File: src/rtl/rgb_seq_ctrl.sv
// rgb_seq_ctrl: lock/reset-request driven bring-up sequencer for the RGB->RGBW pipeline.
// Build option RGB_SEQ_AUTO_RECOVER_EN adds a DRAIN state that re-runs the sequence after overflow.
//
// state     | meaning
// WAIT_LOCK | PLL not locked, every stage held in reset
// HOLD      | locked (or reset requested), all resets held RST_HOLD_CLKS
// REL_OUT   | sotp and FIFO read side released
// REL_FIFO  | FIFO write side released
// REL_IN    | sbit2wrd and sinp released
// RUN       | pipeline live, ready high, heartbeat running
// DRAIN     | (optional) overflow seen, waiting for stream reset with FIFO empty
module rgb_seq_ctrl #(
    parameter int unsigned RST_HOLD_CLKS  = 96,
    parameter int unsigned STAGE_GAP_CLKS = 16,
    parameter int unsigned DEBOUNCE_CLKS  = 96000,
    parameter int unsigned HEARTBEAT_CLKS = 48000000
) (
    input  logic       clk,
    input  logic       rst_n,
    input  logic       pll_locked,
    input  logic       ext_rst_h,
    input  logic       in_ovflw,
    input  logic       in_stream_reset,
    input  logic       in_rd_fifo_empty,
    output logic       si_rst,
    output logic       s2wd_rst,
    output logic       w_rst,
    output logic       r_rst,
    output logic       so_rst,
    output logic       ready,
    output logic       ovflw_flag,
    output logic       locked_out,
    output logic [3:0] led_red,
    output logic       led_green
);

    localparam int unsigned SEQ_MAX = (RST_HOLD_CLKS > STAGE_GAP_CLKS) ? RST_HOLD_CLKS : STAGE_GAP_CLKS;
    localparam int SEQ_W = $clog2(SEQ_MAX + 1);
    localparam int DEB_W = $clog2(DEBOUNCE_CLKS + 1);
    localparam int HB_W  = $clog2(HEARTBEAT_CLKS + 1);
    localparam logic [SEQ_W-1:0] HOLD_LAST = SEQ_W'(RST_HOLD_CLKS - 1);
    localparam logic [SEQ_W-1:0] GAP_LAST  = SEQ_W'(STAGE_GAP_CLKS - 1);
    localparam logic [DEB_W-1:0] DEB_MAX   = DEB_W'(DEBOUNCE_CLKS);
    localparam logic [HB_W-1:0]  HB_LAST   = HB_W'(HEARTBEAT_CLKS - 1);

    typedef enum logic [2:0] {
        ST_WAIT_LOCK = 3'd0,
        ST_HOLD      = 3'd1,
        ST_REL_OUT   = 3'd2,
        ST_REL_FIFO  = 3'd3,
        ST_REL_IN    = 3'd4,
        ST_RUN       = 3'd5
`ifdef RGB_SEQ_AUTO_RECOVER_EN
        , ST_DRAIN   = 3'd6
`endif
    } state_t;

    state_t           r_state, w_nxt_state;
    logic [SEQ_W-1:0] r_seq_cnt;
    logic [DEB_W-1:0] r_deb_cnt;
    logic [HB_W-1:0]  r_hb_cnt;
    logic             r_lock_s1, r_lock_s2, r_ext_s1, r_ext_s2;
    logic             r_deb_q, r_ovflw, r_ready, r_led_green;
    logic [4:0]       r_rst_vec;           // {si, s2wd, w, r, so}
    logic [3:0]       r_led_red;
    logic             w_lock, w_deb_lvl, w_rst_req, w_ovf_evt, w_seq_clr, w_seq_timed;
    logic [4:0]       w_rst_vec;
    logic [3:0]       w_led_red;
    logic             w_ready;

    assign w_lock    = r_lock_s2;
    assign w_deb_lvl = (r_deb_cnt == DEB_MAX);
    assign w_rst_req = w_deb_lvl & ~r_deb_q & (r_state != ST_WAIT_LOCK);
    assign w_ovf_evt = in_ovflw & ~r_rst_vec[3];

`ifndef RGB_SEQ_AUTO_RECOVER_EN
    logic w_unused_drain_in;
    assign w_unused_drain_in = &{1'b0, in_stream_reset, in_rd_fifo_empty};
`endif

    always_ff @(posedge clk or negedge rst_n) begin
        if (!rst_n) begin
            r_lock_s1 <= 1'b0;
            r_lock_s2 <= 1'b0;
            r_ext_s1  <= 1'b0;
            r_ext_s2  <= 1'b0;
            r_deb_cnt <= '0;
            r_deb_q   <= 1'b0;
        end else begin
            r_lock_s1 <= pll_locked;
            r_lock_s2 <= r_lock_s1;
            r_ext_s1  <= ext_rst_h;
            r_ext_s2  <= r_ext_s1;
            if (!r_ext_s2)
                r_deb_cnt <= '0;
            else if (!w_deb_lvl)
                r_deb_cnt <= r_deb_cnt + 1'b1;
            r_deb_q <= w_deb_lvl;
        end
    end

    always_ff @(posedge clk or negedge rst_n) begin
        if (!rst_n) begin
            r_state   <= ST_WAIT_LOCK;
            r_seq_cnt <= '0;
        end else begin
            r_state <= w_nxt_state;
            if (w_seq_clr)
                r_seq_cnt <= '0;
            else if (w_seq_timed)
                r_seq_cnt <= r_seq_cnt + 1'b1;
        end
    end

    always_comb begin
        w_nxt_state = r_state;
        w_seq_timed = (r_state == ST_HOLD) || (r_state == ST_REL_OUT) ||
                      (r_state == ST_REL_FIFO) || (r_state == ST_REL_IN);
        // lock loss outranks a reset request, which outranks normal sequencing
        if (!w_lock)
            w_nxt_state = ST_WAIT_LOCK;
        else if (w_rst_req)
            w_nxt_state = ST_HOLD;
        else begin
            case (r_state)
                ST_WAIT_LOCK: w_nxt_state = ST_HOLD;
                ST_HOLD:      if (r_seq_cnt == HOLD_LAST) w_nxt_state = ST_REL_OUT;
                ST_REL_OUT:   if (r_seq_cnt == GAP_LAST)  w_nxt_state = ST_REL_FIFO;
                ST_REL_FIFO:  if (r_seq_cnt == GAP_LAST)  w_nxt_state = ST_REL_IN;
                ST_REL_IN:    if (r_seq_cnt == GAP_LAST)  w_nxt_state = ST_RUN;
`ifdef RGB_SEQ_AUTO_RECOVER_EN
                ST_RUN:       if (w_ovf_evt) w_nxt_state = ST_DRAIN;
                ST_DRAIN:     if (in_stream_reset && in_rd_fifo_empty) w_nxt_state = ST_HOLD;
`endif
                default:      w_nxt_state = r_state;
            endcase
        end
        w_seq_clr = (w_nxt_state != r_state) || w_rst_req;
    end

    // outputs decoded from the next state so they change on the same edge as the state
    always_comb begin
        w_rst_vec = 5'b11111;
        w_led_red = 4'b0001;
        w_ready   = 1'b0;
        case (w_nxt_state)
            ST_HOLD:     w_led_red = 4'b0010;
            ST_REL_OUT:  begin w_rst_vec = 5'b11100; w_led_red = 4'b0100; end
            ST_REL_FIFO: begin w_rst_vec = 5'b11000; w_led_red = 4'b0110; end
            ST_REL_IN:   begin w_rst_vec = 5'b00000; w_led_red = 4'b1000; end
            ST_RUN:      begin w_rst_vec = 5'b00000; w_led_red = 4'b1100; w_ready = 1'b1; end
`ifdef RGB_SEQ_AUTO_RECOVER_EN
            ST_DRAIN:    begin w_rst_vec = 5'b00000; w_led_red = 4'b1110; end
`endif
            default:     w_led_red = 4'b0001;
        endcase
    end

    always_ff @(posedge clk or negedge rst_n) begin
        if (!rst_n) begin
            r_rst_vec   <= 5'b11111;
            r_led_red   <= 4'b0001;
            r_ready     <= 1'b0;
            r_ovflw     <= 1'b0;
            r_hb_cnt    <= '0;
            r_led_green <= 1'b0;
        end else begin
            r_rst_vec <= w_rst_vec;
            r_led_red <= w_led_red;
            r_ready   <= w_ready;
            if (w_rst_req && w_lock)
                r_ovflw <= 1'b0;
            else if (w_ovf_evt)
                r_ovflw <= 1'b1;
            if (w_nxt_state != ST_RUN) begin
                r_hb_cnt    <= '0;
                r_led_green <= 1'b0;
            end else if (r_state == ST_RUN) begin
                if (r_hb_cnt == HB_LAST) begin
                    r_hb_cnt    <= '0;
                    r_led_green <= ~r_led_green;
                end else begin
                    r_hb_cnt <= r_hb_cnt + 1'b1;
                end
            end
        end
    end

    assign si_rst     = r_rst_vec[4];
    assign s2wd_rst   = r_rst_vec[3];
    assign w_rst      = r_rst_vec[2];
    assign r_rst      = r_rst_vec[1];
    assign so_rst     = r_rst_vec[0];
    assign ready      = r_ready;
    assign ovflw_flag = r_ovflw;
    assign locked_out = r_lock_s2;
    assign led_red    = r_led_red;
    assign led_green  = r_led_green;

endmodule

File: config.mk
export PLATFORM = asap7
export DESIGN_NAME = rgb_seq_ctrl
export DESIGN_NICKNAME = d
export VERILOG_FILES = /design/src/rtl/rgb_seq_ctrl.sv
export SDC_FILE = /design/constraint.sdc
export NUM_CORES = 1
export LEC_CHECK = 0
export ABC_AREA = 0
export BUFFER_PORTS_ARGS = -buffer_cell BUFx3_ASAP7_75t_R
export CORE_MARGIN = 1
export CORE_UTILIZATION = 35
export CORNER = WC
export CTS_CLUSTER_SIZE = 24
export DETAILED_ROUTE_END_ITERATION = 6
export PLACE_DENSITY = 0.59
export SYNTH_ARGS = -nofsm -noshare
export SYNTH_HDL_FRONTEND = slang
export SYNTH_SLANG_ARGS = --single-unit
File: constraint.sdc
# times in ps, capacitances in fF
create_clock -name clk -period 740 [get_ports clk]
set_input_delay 74 -clock clk [delete_from_list [all_inputs] [get_ports clk]]
set_output_delay 74 -clock clk [all_outputs]
set_load 2 [all_outputs]
File: asap7_excerpts/config.mk
# Excerpt of asap7/config.mk
# The design's config.mk overrides what is set with ?=.
export DONT_USE_CELLS          = *x1p*_ASAP7* *xp*_ASAP7*
export DONT_USE_CELLS          += SDF* ICG*
export MIN_ROUTING_LAYER       ?= M2
export MIN_CLK_ROUTING_LAYER   ?= M4
export MAX_ROUTING_LAYER       ?= M7
File: asap7_excerpts/tech.lef
# Excerpt of asap7/lef/asap7_tech_1x_201209.lef
LAYER M2
  TYPE ROUTING ;
  DIRECTION HORIZONTAL ;
  WIDTH 0.018 ;
  PITCH 0.045 0.036 ;
END M2
LAYER M3
  TYPE ROUTING ;
  DIRECTION VERTICAL ;
  PITCH 0.036 ;
  WIDTH 0.018 ;
END M3
LAYER M4
  TYPE ROUTING ;
  DIRECTION HORIZONTAL ;
  PITCH 0.048 ;
  WIDTH 0.024 ;
END M4
LAYER M5
  TYPE ROUTING ;
  DIRECTION VERTICAL ;
  PITCH 0.048 ;
  WIDTH 0.024 ;
END M5
LAYER M6
  TYPE ROUTING ;
  DIRECTION HORIZONTAL ;
  PITCH 0.064 ;
  WIDTH 0.032 ;
END M6
LAYER M7
  TYPE ROUTING ;
  DIRECTION VERTICAL ;
  PITCH 0.064 ;
  WIDTH 0.032 ;
  TYPE ROUTING ;
  DIRECTION VERTICAL ;
END M7
# Excerpt of asap7/lef/asap7sc7p5t_28_R_1x_220121a.lef
SITE asap7sc7p5t
  CLASS CORE ;
  SIZE 0.054 BY 0.270 ;
END asap7sc7p5t
File: asap7_excerpts/setRC.tcl
# Excerpt of asap7/setRC.tcl
# kohm/um and fF/um, for estimates until the routed wires are extracted.
set_layer_rc -layer M2 -resistance 4.62311E-02 -capacitance 1.84542E-01
set_layer_rc -layer M3 -resistance 3.63251E-02 -capacitance 1.53955E-01
set_layer_rc -layer M4 -resistance 2.03083E-02 -capacitance 1.89434E-01
set_layer_rc -layer M5 -resistance 1.93005E-02 -capacitance 1.71593E-01
set_layer_rc -layer M6 -resistance 1.18619E-02 -capacitance 1.76146E-01
set_layer_rc -layer M7 -resistance 1.25311E-02 -capacitance 1.47030E-01
set_wire_rc -signal -resistance 3.23151E-02 -capacitance 1.73323E-01
set_wire_rc -clock -resistance 5.13971E-02 -capacitance 1.44549E-01
File: asap7_excerpts/cells.lib
/* An excerpt, not the whole library; the values are those that the flow read. Cells: for some kinds
   of gate, the type with the most total area after synthesis of run 1. It also covers part of the
   worst setup path after synthesis of run 1. Delay tables are given for some arcs of that path. All
   files have the units and conditions of the first. Everything else is left out. */
/* asap7/lib/NLDM/asap7sc7p5t_INVBUF_RVT_SS_nldm_220122.lib.gz */
library (asap7sc7p5t_INVBUF_RVT_SS_nldm_211120) {
  delay_model : table_lookup;
  capacitive_load_unit (1,ff);
  leakage_power_unit : "1pW";
  time_unit : "1ps";
  voltage_unit : "1V";
  nom_temperature : 100;
  nom_voltage : 0.63;
  operating_conditions (PVT_0P63V_100C) {
    process : 1;
    temperature : 100;
    voltage : 0.63;
  }
  lu_table_template (delay_template_7x7_x1) {
    variable_1 : input_net_transition;
    variable_2 : total_output_net_capacitance;
  }
  cell (BUFx3_ASAP7_75t_R) {
    area : 0.08748;
    pin (Y) {
      direction : output;
      function : "A";
      timing () {
        related_pin : "A";
        timing_sense : positive_unate;
        timing_type : combinational;
        cell_rise (delay_template_7x7_x1) {
          index_1 ("5, 10, 20, 40, 80, 160, 320");
          index_2 ("1.44, 2.88, 5.76, 11.52, 23.04, 46.08, 92.16");
          values ( \
            "21.6123, 25.3873, 32.0785, 44.7256, 69.5331, 118.873, 217.384", \
            "23.3848, 27.1437, 33.8478, 46.5008, 71.3093, 120.657, 219.173", \
            "27.1431, 30.8771, 37.5719, 50.2205, 75.0318, 124.384, 222.905", \
            "33.8486, 37.6256, 44.2903, 56.9299, 81.7746, 131.14, 229.669", \
            "43.5504, 47.4832, 54.324, 67.0602, 91.8163, 141.166, 239.709", \
            "57.0291, 61.3566, 68.4197, 81.1013, 105.991, 155.123, 253.688", \
            "75.1665, 80.082, 87.7301, 100.672, 125.284, 174.562, 273.628" \
          );
        }
      }
    }
    pin (A) {
      direction : input;
      capacitance : 0.587707;
    }
  }
}
/* asap7/lib/NLDM/asap7sc7p5t_OA_RVT_SS_nldm_211120.lib.gz */
library (asap7sc7p5t_OA_RVT_SS_nldm_211120) {
  cell (OAI21x1_ASAP7_75t_R) {
    area : 0.11664;
    leakage_power () {
      value : 1909.21;
    }
    pin (Y) {
      direction : output;
      function : "(!A1 * !A2) + (!B)";
    }
    pin (A1) {
      direction : input;
      capacitance : 1.02824;
    }
    pin (A2) {
      direction : input;
      capacitance : 0.874367;
    }
    pin (B) {
      direction : input;
      capacitance : 1.16756;
    }
  }
}
/* asap7/lib/NLDM/asap7sc7p5t_SEQ_RVT_SS_nldm_220123.lib */
library (asap7sc7p5t_SEQ_RVT_SS_nldm_220123) {
  cell (DFFASRHQNx1_ASAP7_75t_R) {
    area : 0.37908;
    leakage_power () {
      value : 4004.39;
    }
    pin (QN) {
      direction : output;
      function : "IQN";
    }
    pin (CLK) {
      direction : input;
      capacitance : 0.433982;
    }
    pin (D) {
      direction : input;
      capacitance : 0.527811;
    }
    pin (RESETN) {
      direction : input;
      capacitance : 0.704025;
    }
    pin (SETN) {
      direction : input;
      capacitance : 1.02641;
    }
    ff (IQN,IQNN) {
      clear : "!SETN";
      clocked_on : "CLK";
      next_state : "!D";
      preset : "!RESETN";
    }
  }
}
/* asap7/lib/NLDM/asap7sc7p5t_SIMPLE_RVT_SS_nldm_211120.lib.gz */
library (asap7sc7p5t_SIMPLE_RVT_SS_nldm_211120) {
  lu_table_template (delay_template_7x7_x1) {
    variable_1 : input_net_transition;
    variable_2 : total_output_net_capacitance;
  }
  cell (AND3x1_ASAP7_75t_R) {
    area : 0.08748;
    leakage_power () {
      value : 1507.8;
    }
    pin (Y) {
      direction : output;
      function : "(A * B * C)";
    }
    pin (A) {
      direction : input;
      capacitance : 0.548668;
    }
    pin (B) {
      direction : input;
      capacitance : 0.511133;
    }
    pin (C) {
      direction : input;
      capacitance : 0.510343;
    }
  }
  cell (NAND2x1_ASAP7_75t_R) {
    area : 0.08748;
    leakage_power () {
      value : 1019.9;
    }
    pin (Y) {
      direction : output;
      function : "(!A) + (!B)";
    }
    pin (A) {
      direction : input;
      capacitance : 0.924899;
    }
    pin (B) {
      direction : input;
      capacitance : 0.924444;
    }
  }
  cell (OR3x1_ASAP7_75t_R) {
    area : 0.08748;
    leakage_power () {
      value : 1201.74;
    }
    pin (Y) {
      direction : output;
      function : "(A) + (B) + (C)";
    }
    pin (A) {
      direction : input;
      capacitance : 0.549179;
    }
    pin (B) {
      direction : input;
      capacitance : 0.510903;
    }
    pin (C) {
      direction : input;
      capacitance : 0.511424;
    }
  }
  cell (OR5x1_ASAP7_75t_R) {
    area : 0.11664;
    pin (Y) {
      direction : output;
      function : "(A) + (B) + (C) + (D) + (E)";
      timing () {
        related_pin : "E";
        timing_sense : positive_unate;
        timing_type : combinational;
        cell_fall (delay_template_7x7_x1) {
          index_1 ("5, 10, 20, 40, 80, 160, 320");
          index_2 ("0.72, 1.44, 2.88, 5.76, 11.52, 23.04, 46.08");
          values ( \
            "70.6392, 77.7301, 88.9244, 106.953, 137.914, 195.008, 306.718", \
            "71.802, 78.8959, 90.0949, 108.141, 139.049, 196.184, 307.888", \
            "73.7134, 80.7947, 91.9709, 110.042, 140.961, 198.074, 309.776", \
            "76.7967, 83.8743, 95.0801, 113.129, 144.065, 201.161, 312.884", \
            "81.9727, 89.0235, 100.183, 118.266, 149.24, 206.321, 318.036", \
            "88.1221, 95.5176, 107.078, 125.597, 156.849, 214.146, 325.878", \
            "95.083, 102.879, 114.881, 134.086, 166.15, 224.027, 336.241" \
          );
        }
      }
    }
    pin (A) {
      direction : input;
      capacitance : 0.483058;
    }
    pin (B) {
      direction : input;
      capacitance : 0.434739;
    }
    pin (C) {
      direction : input;
      capacitance : 0.433194;
    }
    pin (D) {
      direction : input;
      capacitance : 0.434474;
    }
    pin (E) {
      direction : input;
      capacitance : 0.47167;
    }
  }
}
Cells and area after synthesis of run 1, for the excerpt's cell types
- instances and area (cell ; number ; total area (µm²)):
    DFFASRHQNx1 ; 68 ; 25.777
    OR3x1 ; 32 ; 2.799
    AND3x1 ; 30 ; 2.624
    OAI21x1 ; 22 ; 2.566
    NAND2x1 ; 22 ; 1.925
    OR5x1 ; 7 ; 0.816
    BUFx3 ; 7 ; 0.612
    other types (25) ; 161 ; 15.163
    all cells ; 349 ; 52.284

Cell delays on the worst setup path before layout of run 1
No wires, ideal clock.
- kind: reg-to-reg
- clock arrival at the launching flip-flop: 0.0 ps
- arcs (cell ; arc ; edges ; input transition (ps) ; output load (fF) ; cell delay (ps)):
    DFFASRHQNx1 ; CLK->QN ; rise->fall ; 0.0 ; 2.85 ; 101.7
    OR5x1 ; E->Y ; fall->fall ; 59.8 ; 3.00 ; 98.4
    OR4x1 ; C->Y ; fall->fall ; 50.2 ; 3.45 ; 83.5
    OR4x1 ; C->Y ; fall->fall ; 50.0 ; 0.59 ; 62.6
    BUFx3 ; A->Y ; fall->fall ; 21.7 ; 5.69 ; 39.6
    OR5x1 ; D->Y ; fall->fall ; 26.2 ; 1.35 ; 79.9
    OAI21x1 ; A2->Y ; fall->rise ; 33.7 ; 0.36 ; 19.2
    OA211x2 ; B->Y ; rise->rise ; 21.8 ; 0.59 ; 39.5
    BUFx3 ; A->Y ; rise->rise ; 17.0 ; 0.53 ; 23.6
- arrival time: 548.0 ps
- required time: 707.0 ps
- path slack: 159.0 ps

==> results of run 1 <==
per-stage QoR:
stage	cell area [µm²]	total power (W)
floorplan	55.2	0.0000612
global placement	57.3	0.0000641
detailed placement	57.3	0.0000642
CTS	59.1	0.000122
global route	59.2	0.000125
finish	59.2	0.000120
metal layers:
| metal | global-route usage, % | share of wire, % | wire [µm] |
|---|---|---|---|
| M2 | 12.1 | 38 | 318 |
| M3 | 11.4 | 52 | 443 |
| M4 | 1.98 | 7.6 | 64 |
| M5 | 1.84 | 2.4 | 20 |
| M6 | 0 | 0 | 0 |
| M7 | 0 | 0 | 0 |
worst max-delay path by stage:
| stage | cells after the start | end | slack (ps) |
|---|---|---|---|
| 6_report | 7 | r_hb_cnt[14] | 106 |
| 5_1_grt | 7 | r_hb_cnt[14] | 83 |
| 4_1_cts | 7 | r_hb_cnt[14] | 102 |
| 3_5_place_dp | 7 | r_hb_cnt[14] | 103 |
| 3_3_place_gp | 7 | r_hb_cnt[14] | 110 |
| 2_1_floorplan | 8 | r_hb_cnt[25] | 159 |
synth_stat cells:
cell type	number	area (µm²)
AOI22x1	1	0.146
OR2x2	13	1.14
BUFx6f	1	0.146
AO31x2	2	0.467
OR4x1	14	1.43
AO221x1	1	0.146
AO21x1	9	0.787
AND4x1	7	0.714
AOI21x1	2	0.233
OR5x1	7	0.816
XOR2x2	9	1.44
NOR3x1	1	0.160
NAND2x1	22	1.92
OA21x2	5	0.510
BUFx12f	1	0.262
NOR2x1	6	0.525
OR3x1	32	2.80
AOI221x1	1	0.204
BUFx2	14	1.02
BUFx3	7	0.612
BUFx4f	1	0.117
OAI21x1	22	2.57
TIEHIx1	1	0.0437
XNOR2x2	8	1.28
OA211x2	10	1.17
INVx2	1	0.0583
DFFASRHQNx1	68	25.8
AND2x2	16	1.40
AND4x2	1	0.117
INVx1	35	1.53
AND5x1	1	0.117
AND3x1	30	2.62
critical path: stages (launching register included):
cell         delay (ps)
DFFASRHQNx1         115
OR4x1                89
OR5x1                78
AND4x2               35
NAND2x1              51
AND3x1              142
OR3x1                54
AND3x1               37
placed cells by master (no fill, tap or decap), types with 2 or more instances in the layout:
master and instances:
AO31x2 2, OAI21x1 22, TIEHIx1 68, NAND2x1 22, BUFx3 17, XOR2x2 9
AOI21x1 2, XNOR2x2 8, OA211x2 10, DFFASRHQNx1 68, BUFx8 2, OR4x1 14
OA21x2 5, AO21x1 9, AND4x1 7, BUFx2 8, AND3x1 30, AND2x2 16
OR3x1 32, OR5x1 7, INVx1 35, OR2x2 13, NOR2x1 6, BUFx4 9
logic make-up after synthesis:
kind of cell    share of synthesized area, %
xor+xnor                                5.21
other cells                           0.0837
buf+inv                                 7.17
simple gates                            26.3
flops                                   49.3
compound gates                          11.9
power by group through the flow:
stage | clock network [W] | registers, W | logic, W
after floorplan | 0 | 0.0000543 | 0.00000689
after global placement | 0 | 0.0000546 | 0.00000942
after detailed placement | 0 | 0.0000547 | 0.00000946
after CTS | 0.0000587 | 0.0000532 | 0.00000964
final | 0.0000574 | 0.0000533 | 0.00000979
after global routing | 0.0000615 | 0.0000533 | 0.0000105
sequential cells by signal (all words and copies together), names as in the netlist:
name,flops
ready,1
r_deb_q,1
locked_out,1
r_seq_cnt,7
r_deb_cnt,17
r_ext_s1,1
ovflw_flag,1
led_red,4
r_rst_vec,3
led_green,1
r_state,3
r_hb_cnt,26
r_lock_s1,1
r_ext_s2,1
cell type report:
class	count	area share [%]
clock buffer	13	2.61
clock inverter	1	0.123
inverter	36	2.68
multi-input combinational	220	38.3
sequential	68	43.5
tap	88	4.33
tie	68	5.02
timing repair buffer	24	3.37
repair_timing:
item,CTS,global route
hold buffers,2,2
setup endpoints to repair,0,0
endpoints found under the hold margin,2,2
==> impl_metrics.yaml, run 1 <==
drt:
  drt_drc_violations_left: 0
  postRouteAntennaNets: 0
  vias_per_cell: 6.41
  routed_wl_um: 846
  drt_iter0_drc: 70
  wire_per_inst_um: 1.63
  drtPass1Iterations: 3
  vias: 3319
clocking:
  clk_pin_slew_ps: 31
  cts-root-buf: "BUFx4"
  clockBufferDepth: 2
  cts_tree: "built"
  worstSkewPairLatency_ps: 90
  tritoncts.num_buffers: 9
  htreeDepth: 3
  ctsResizeCount: 0
  cts_sinks: 68
  cts_setup_buffers: 0
yosys:
  synth-seq-area-share_pct: 49.3
  synth-seq-cells: 68
  syn_area_per_cell_um2: 0.150
  netlist_instances: 349
  synth_cell_types: 32
  netlist_area_um2: 52.3
  yosys_warnings: 1
sta:
  setup_viol_count_final: 0
  whs_ps: 16.1
  tns_ps: 0
  drv_slew: 0
  rsz0062_at_grt: "no"
  worst_slew_pin_slew_ps: 223
  fmax_mhz: 1580
  hold_viol: 0
  fin_crit_sh_pct: 85.7
  clock_skew_ps: 6.30
  max_slew_margin_pct: 30.3
  worst_slack_ps: 106
  finalCriticalPeriod_ps: 634
global_route:
  grt_pass1_wl_um: 1440
  grt_pass1_vias: 3164
  grt_overflow: 0
  grt_start_max_net_pins: 43
  track_usage_pct: 5.60
floorplan:
  dieWidth_um: 14.2
  rows: 44
  start_util_pct: 36.2
  dieArea_um2: 202
  die_y_um: 14.2
  core-area_um2: 144
  num_io_pins: 20
layout:
  multi_input_area_um2: 22.7
  finalNetCount: 434
  fillCellCount: 708
  seq_area_um2: 25.8
  syn_to_final_growth_pct: 13.3
  drive_gt1_share_pct: 24.0
  post-route-util_pct: 41.0
  insertedDiodeCount: 0
  fin_cells: 518
worst_setup_path:
  timing.rr.start: "r_seq_cnt[0]"
  worstSetupPathType: "reg -> reg"
  critPathArrivalTime_ps: 696
  cp_max_fo: 15
  end_kind: "register"
  r2r_cells: 7
  startpoint: "r_seq_cnt[0]"
  reg2reg_to: "r_hb_cnt[14]"
  cp_data_required_time_ps: 802
  worstSetupStartpointType: "register"
  r2r_setup_slack_ps: 106
pwr:
  p_clk_share_pct: 47.6
  power_switching_w: 0.0000347
  leakage_nw: 591
  switching_share_pct: 28.8
  irDropWorstVdd_uv: 833
  intPower_w: 0.0000852
  power_frac_seq_pct: 44.2
  combPwrFrac_pct: 8.1
  pwr_density_cell_nw_per_um2: 2030
placement:
  gp_congestion: 0.520
  placedCellCount: 500
  io_buffers: 17
  dp_hpwl_um: 585
  dp_slack_ps: 103
run_status:
  outcome: "completed"
flow_run:
  maxCapViolations: 0
min_path:
  min_path_type: "in -> async"
(Power assumes the default switching activity.)
==> inputs of run 2 (changes only) <==
--- a/config.mk
+++ b/config.mk
@@ -5,14 +5,14 @@
 export SDC_FILE = /design/constraint.sdc
 export NUM_CORES = 1
 export LEC_CHECK = 0
-export ABC_AREA = 0
+export ABC_AREA = 1
 export BUFFER_PORTS_ARGS = -buffer_cell BUFx3_ASAP7_75t_R
 export CORE_MARGIN = 1
 export CORE_UTILIZATION = 35
 export CORNER = WC
 export CTS_CLUSTER_SIZE = 24
 export DETAILED_ROUTE_END_ITERATION = 6
-export PLACE_DENSITY = 0.59
+export PLACE_DENSITY = 0.58
 export SYNTH_ARGS = -nofsm -noshare
 export SYNTH_HDL_FRONTEND = slang
 export SYNTH_SLANG_ARGS = --single-unit
==> impl_metrics.yaml, run 2 <==
placement:
  gp_congestion: 0.527
  post_dp_cell_area_um2: 69.7
  dp_hpwl_um: 713
  io_buffers: 17
worst_setup_path:
  end_kind: "register"
  path_delay_family: "simple AND/OR/NAND/NOR gates"
  worstSetupStartpointType: "register"
  cp_slowest_stage_delay_ps: 144
  cp_num_buf_inv: 1
  cp_max_fo: 9
  worstSetupPathType: "reg -> reg"
  critPathArrivalTime_ps: 662
  critPathSlowestCell: "DFFASRHQNx1"
  crit_chain: "INVx1, NOR2x1, OA21x2, NAND2x1, NAND3x1, OAI21x1, NOR3x1, NAND2x1, OAI21x1"
  r2r_setup_slack_ps: 162
  cp_data_required_time_ps: 824
global_route:
  track_usage_pct: 5.30
  grt_overflow: 0
  grt_pass1_vias: 3637
  grt_start_max_net_pins: 45
  grt_pass1_wl_um: 1680
sta:
  worst_slew_pin_slew_ps: 219
  max_slew_margin_pct: 31.4
  tns_ps: 0
  whs_ps: 10.9
  fin_crit_sh_pct: 78.1
  setup_viol_count_final: 0
  clock_skew_ps: 7.26
  hold_viol: 0
  drv_slew: 0
  fmax_mhz: 1730
  rsz0062_at_grt: "no"
  finalCriticalPeriod_ps: 578
drt:
  routed_wl_um: 970
  wire_per_inst_um: 1.53
  drtPass1Iterations: 3
  vias_per_cell: 5.96
  drt_iter0_drc: 60
  drt_drc_violations_left: 0
  vias: 3790
  postRouteAntennaNets: 0
layout:
  top_register: "r_hb_cnt"
  fillCellCount: 898
  largest_reg_flops: 26
  postLayoutCellArea_um2: 71.9
  insertedDiodeCount: 0
  post-route-util_pct: 40.4
  syn_to_final_growth_pct: 12.8
  mostFrequentLayoutCells: "INVx1, DFFASRHQNx1, TIEHIx1, NOR2x1, NAND2x1"
  reg_top3: "r_hb_cnt (26), r_deb_cnt (17), r_seq_cnt (7)"
  drive_gt1_share_pct: 19.0
  finalNetCount: 540
yosys:
  yosys.area.top_type_share_pct: 40.4
  yosysTopAreaCell: "DFFASRHQNx1"
  netlist_instances: 445
  synth-seq-area-share_pct: 40.4
  synth-seq-cells: 68
  synth_commonest_cells: "DFFASRHQNx1, INVx1, NOR2x1, NAND2x1, NAND3x1"
  syn_area_per_cell_um2: 0.143
  netlist_area_um2: 63.7
  ys.flop_type: "DFFASRHQNx1"
  yosys_warnings: 1
  synthArstFlopShare_pct: 100
  synth_cell_types: 30
  synthTopCellsByArea: "DFFASRHQNx1, NAND3x1, NOR2x1, OAI21x1, XOR2x2"
floorplan:
  start_util_pct: 35.8
  rows: 49
  core-area_um2: 178
  dieArea_um2: 240
  num_io_pins: 20
  die_y_um: 15.5
  dieWidth_um: 15.5
clocking:
  cts_sinks: 68
  cts_tree: "built"
  clockBufferDepth: 2
  worstSkewPairLatency_ps: 93
  tritoncts.num_buffers: 9
  cts-root-buf: "BUFx4"
  clk_pin_slew_ps: 33
  htreeDepth: 3
pwr:
  irDropWorstVdd_uv: 525
  pwr_density_cell_nw_per_um2: 1830
  leakage_nw: 708
run_status:
  outcome: "completed"
min_path:
  min_path_type: "in -> async"
flow_run:
  maxCapViolations: 0
run 2: cell types whose count changed in the layout (fill, tap and decap cells not counted), moves of 13 or more:
cell	before	now
OAI21x1	22	35
NAND2x1	22	42
NOR2x1	6	47
NAND3x1	0	37
INVx1	35	68
OR3x1	32	5
XOR2x2	9	25
run 2: logic make-up after synthesis:
logic type	share of synthesized area, %
AO/OA/AOI/OAI	9.90
flip-flops	40.4
XOR/XNOR	7.30
AND/OR/NAND/NOR	34.7
buffers and inverters	7.57
other	0.0686
run 2: per-stage QoR:
stage	instances	total power [W]	setup slack, ps
3_3_place_gp	616	0.0000673	174
4_1_cts	635	0.000133	163
5_1_grt	636	0.000137	133
6_report	636	0.000132	162
3_5_place_dp	616	0.0000674	167
2_1_floorplan	512	0.0000644	225
run 2: layout make-up:
class | count | area (µm²) | share of cell area (%)
flip-flops and latches | 68 | 25.8 | 35.8
multi-input cells | 290 | 33.1 | 46.0
clock buffers | 14 | 1.75 | 2.43
clock inverters | 2 | 0.160 | 0.223
well taps | 98 | 2.86 | 3.97
tie cells | 68 | 2.97 | 4.14
repair buffers | 26 | 2.16 | 3.00
inverters | 70 | 3.13 | 4.36
run 2: worst paths after layout:
check | startpoint | to | cells past startpoint
min reg2reg | r_lock_s1 | locked_out | 1
max in group asynchronous | rst_n | r_lock_s1 | 2
min | rst_n | r_hb_cnt[6] | 1
max | r_state[2] | r_hb_cnt[23] | 9
max reg2reg | r_state[2] | r_hb_cnt[23] | 9
min in group clk | ext_rst_h | r_ext_s1 | 3
run 2: where the power goes:
part           switching, W  internal (W)   total, W  leakage (nW)
sequential       0.00000129     0.0000520  0.0000534           132
clock             0.0000304     0.0000349  0.0000654          33.4
combinational    0.00000808    0.00000407  0.0000127           542
total             0.0000398     0.0000910   0.000132           708
run 2: per-layer routing:
| layer | vias up | track usage [%] | share of wire (%) | wire length (µm) |
|---|---|---|---|---|
| M7 | - | 0 | 0 | 0 |
| M5 | 0 | 2.16 | 2.5 | 24 |
| M3 | 104 | 10.7 | 50 | 486 |
| M2 | 2149 | 11.9 | 43 | 415 |
| M4 | 17 | 1.19 | 4.5 | 44 |
| M1 | 1520 | - | - | - |
| M6 | 0 | 0 | 0 | 0 |
run 2: repair_timing:
item                                   CTS  global route
endpoints found under the hold margin    2             1
resized for setup                        0             0
hold buffers                             3             1
setup buffers                            0             0
==> inputs of run 3 (changes only) <==
--- a/config.mk
+++ b/config.mk
@@ -12,7 +12,7 @@
 export CORNER = WC
 export CTS_CLUSTER_SIZE = 24
 export DETAILED_ROUTE_END_ITERATION = 6
-export PLACE_DENSITY = 0.58
+export PLACE_DENSITY = 0.6
 export SYNTH_ARGS = -nofsm -noshare
 export SYNTH_HDL_FRONTEND = slang
 export SYNTH_SLANG_ARGS = --single-unit
==> constraint.sdc (replaced) <==
# times in ps, capacitances in fF
create_clock -name clk -period 510 [get_ports clk]
set_input_delay 51 -clock clk [delete_from_list [all_inputs] [get_ports clk]]
set_output_delay 51 -clock clk [all_outputs]
set_load 2 [all_outputs]
==> impl_metrics.yaml, run 3 (same netlist as run 2, synthesis figures left out) <==
drt:
  m2_length_um: 427
  postRouteAntennaNets: 0
  vias: 3973
  wire_per_inst_um: 1.48
  vias_per_cell: 5.87
  drtPass1Iterations: 3
  top_layer_used: "M5"
  drt_drc_violations_left: 0
  routed_wl_um: 1000
  drt_iter0_drc: 87
  dr_wl_m4_um: 43
  m3_length_um: 510
floorplan:
  rows: 49
  dieArea_um2: 240
  dieWidth_um: 15.5
  start_util_pct: 35.8
  core-area_um2: 178
  die_y_um: 15.5
  num_io_pins: 20
worst_setup_path:
  critPathArrivalTime_ps: 553
  reg2reg_to: "r_deb_cnt[12]"
  crit_chain: "NOR2x1, NAND2x1, NOR2x1, NAND2x1, NOR2x1, NAND2x1, NOR2x1, INVx2, BUFx2, OR3x1, AND3x1"
  critPathSlowestCell: "DFFASRHQNx1"
  r2r_setup_slack_ps: 21
  cp_data_required_time_ps: 574
  cp_slowest_stage_delay_ps: 109
  timing.rr.start: "r_deb_cnt[0]"
  crit_top_cell: "NOR2x1"
  end_kind: "register"
  cp_num_buf_inv: 2
  worstSetupStartpointType: "register"
  cp_max_fo: 4
  worstSetupPathType: "reg -> reg"
  path_delay_family: "simple AND/OR/NAND/NOR gates"
  startpoint: "r_deb_cnt[0]"
  cp.depth: 11
  crit_end: "r_deb_cnt[12]"
  r2r_cells: 11
clocking:
  clk_pin_slew_ps: 37
  tritoncts.num_buffers: 9
  cts-root-buf: "BUFx4"
  worstSkewPairLatency_ps: 93
  clockBufferDepth: 2
  htreeDepth: 3
  cts_sinks: 68
  cts_tree: "built"
sta:
  max_slew_margin_pct: 21.9
  worst_slack_ps: 21.3
  setup_viol_count_final: 0
  worst_slew_pin_slew_ps: 250
  fin_crit_sh_pct: 95.8
  rsz0062_at_grt: "no"
  drv_slew: 0
  fmax_mhz: 2050
  whs_ps: -0.501
  finalCriticalPeriod_ps: 489
  hold_viol: 1
  clock_skew_ps: 7.20
global_route:
  track_usage_pct: 5.37
  grt_pass1_vias: 3803
  grt_overflow: 0
  grt_start_max_net_pins: 51
  grt_pass1_wl_um: 1720
pwr:
  leakage_nw: 799
  irDropWorstVdd_uv: 838
  power_w: 0.000191
  pwr_density_cell_nw_per_um2: 2530
layout:
  postLayoutCellArea_um2: 75.5
  insertedDiodeCount: 0
  largest_reg_flops: 26
  mostFrequentLayoutCells: "DFFASRHQNx1, TIEHIx1, INVx1, NOR2x1, NAND2x1"
  finalNetCount: 581
  fillCellCount: 910
  post-route-util_pct: 42.4
  drive_gt1_share_pct: 25.2
  reg_top3: "r_hb_cnt (26), r_deb_cnt (17), r_seq_cnt (7)"
  syn_to_final_growth_pct: 18.4
  fin_cells: 677
  top_register: "r_hb_cnt"
placement:
  dp_hpwl_um: 743
  dp_slack_ps: -9.81
  post_dp_cell_area_um2: 71.7
  gp_congestion: 0.529
  placedCellCount: 641
  io_buffers: 17
flow_run:
  maxCapViolations: 0
min_path:
  min_path_type: "in -> async"
run_status:
  violations: "hold timing"
  outcome: "finished with violations"
run 3: worst min path at each step:
stage               startpoint  cells after the start      endpoint  slack, ps
finish                   rst_n                      1  r_hb_cnt[16]       -0.5
global route          in_ovflw                      3    ovflw_flag          4
CTS                  ext_rst_h                      3      r_ext_s1          1
detailed placement  pll_locked                      1     r_lock_s1         56
global placement    pll_locked                      1     r_lock_s1         56
floorplan                rst_n                      0    led_red[0]          8
run 3: where the power goes:
group / switching (W) / leakage (nW) / internal, W
Clock: 0.0000466 / 32.9 / 0.0000471
Combinational: 0.0000126 / 633 / 0.00000708
Sequential: 0.00000150 / 132 / 0.0000754
run 3: stage by stage:
step / TNS (ps) / hold WS [ps]
after detailed placement: -152 / 55.9
final: 0 / -0.501
after global placement: 0 / 55.7
after CTS: 0 / 1.21
after global routing: 0 / 4.23
after floorplan: 0 / 8.16
run 3: cell type report:
cell class	count	area (µm²)	area share [%]
Clock buffer	12	1.53	2.03
Clock inverter	4	0.335	0.444
Inverter	70	3.16	4.19
Multi-Input combinational cell	290	33.3	44.1
Sequential cell	68	25.8	34.1
Tap cell	98	2.86	3.79
Tie cell	68	2.97	3.94
Timing Repair Buffer	67	5.58	7.40
run 3: what timing repair did:
action,in CTS,in global routing
endpoints found under the hold margin,2,2
resized for setup,0,12
pin swaps,0,4
setup endpoints to repair,31,38
setup buffers,4,10
hold buffers,4,2
run 3: routing by layer:
metal  GRT usage, %  vias up
M7                0        -
M6                0        0
M5             1.94        0
M4             1.06       20
M3             10.9       88
M2             12.3     2263
M1                -     1602
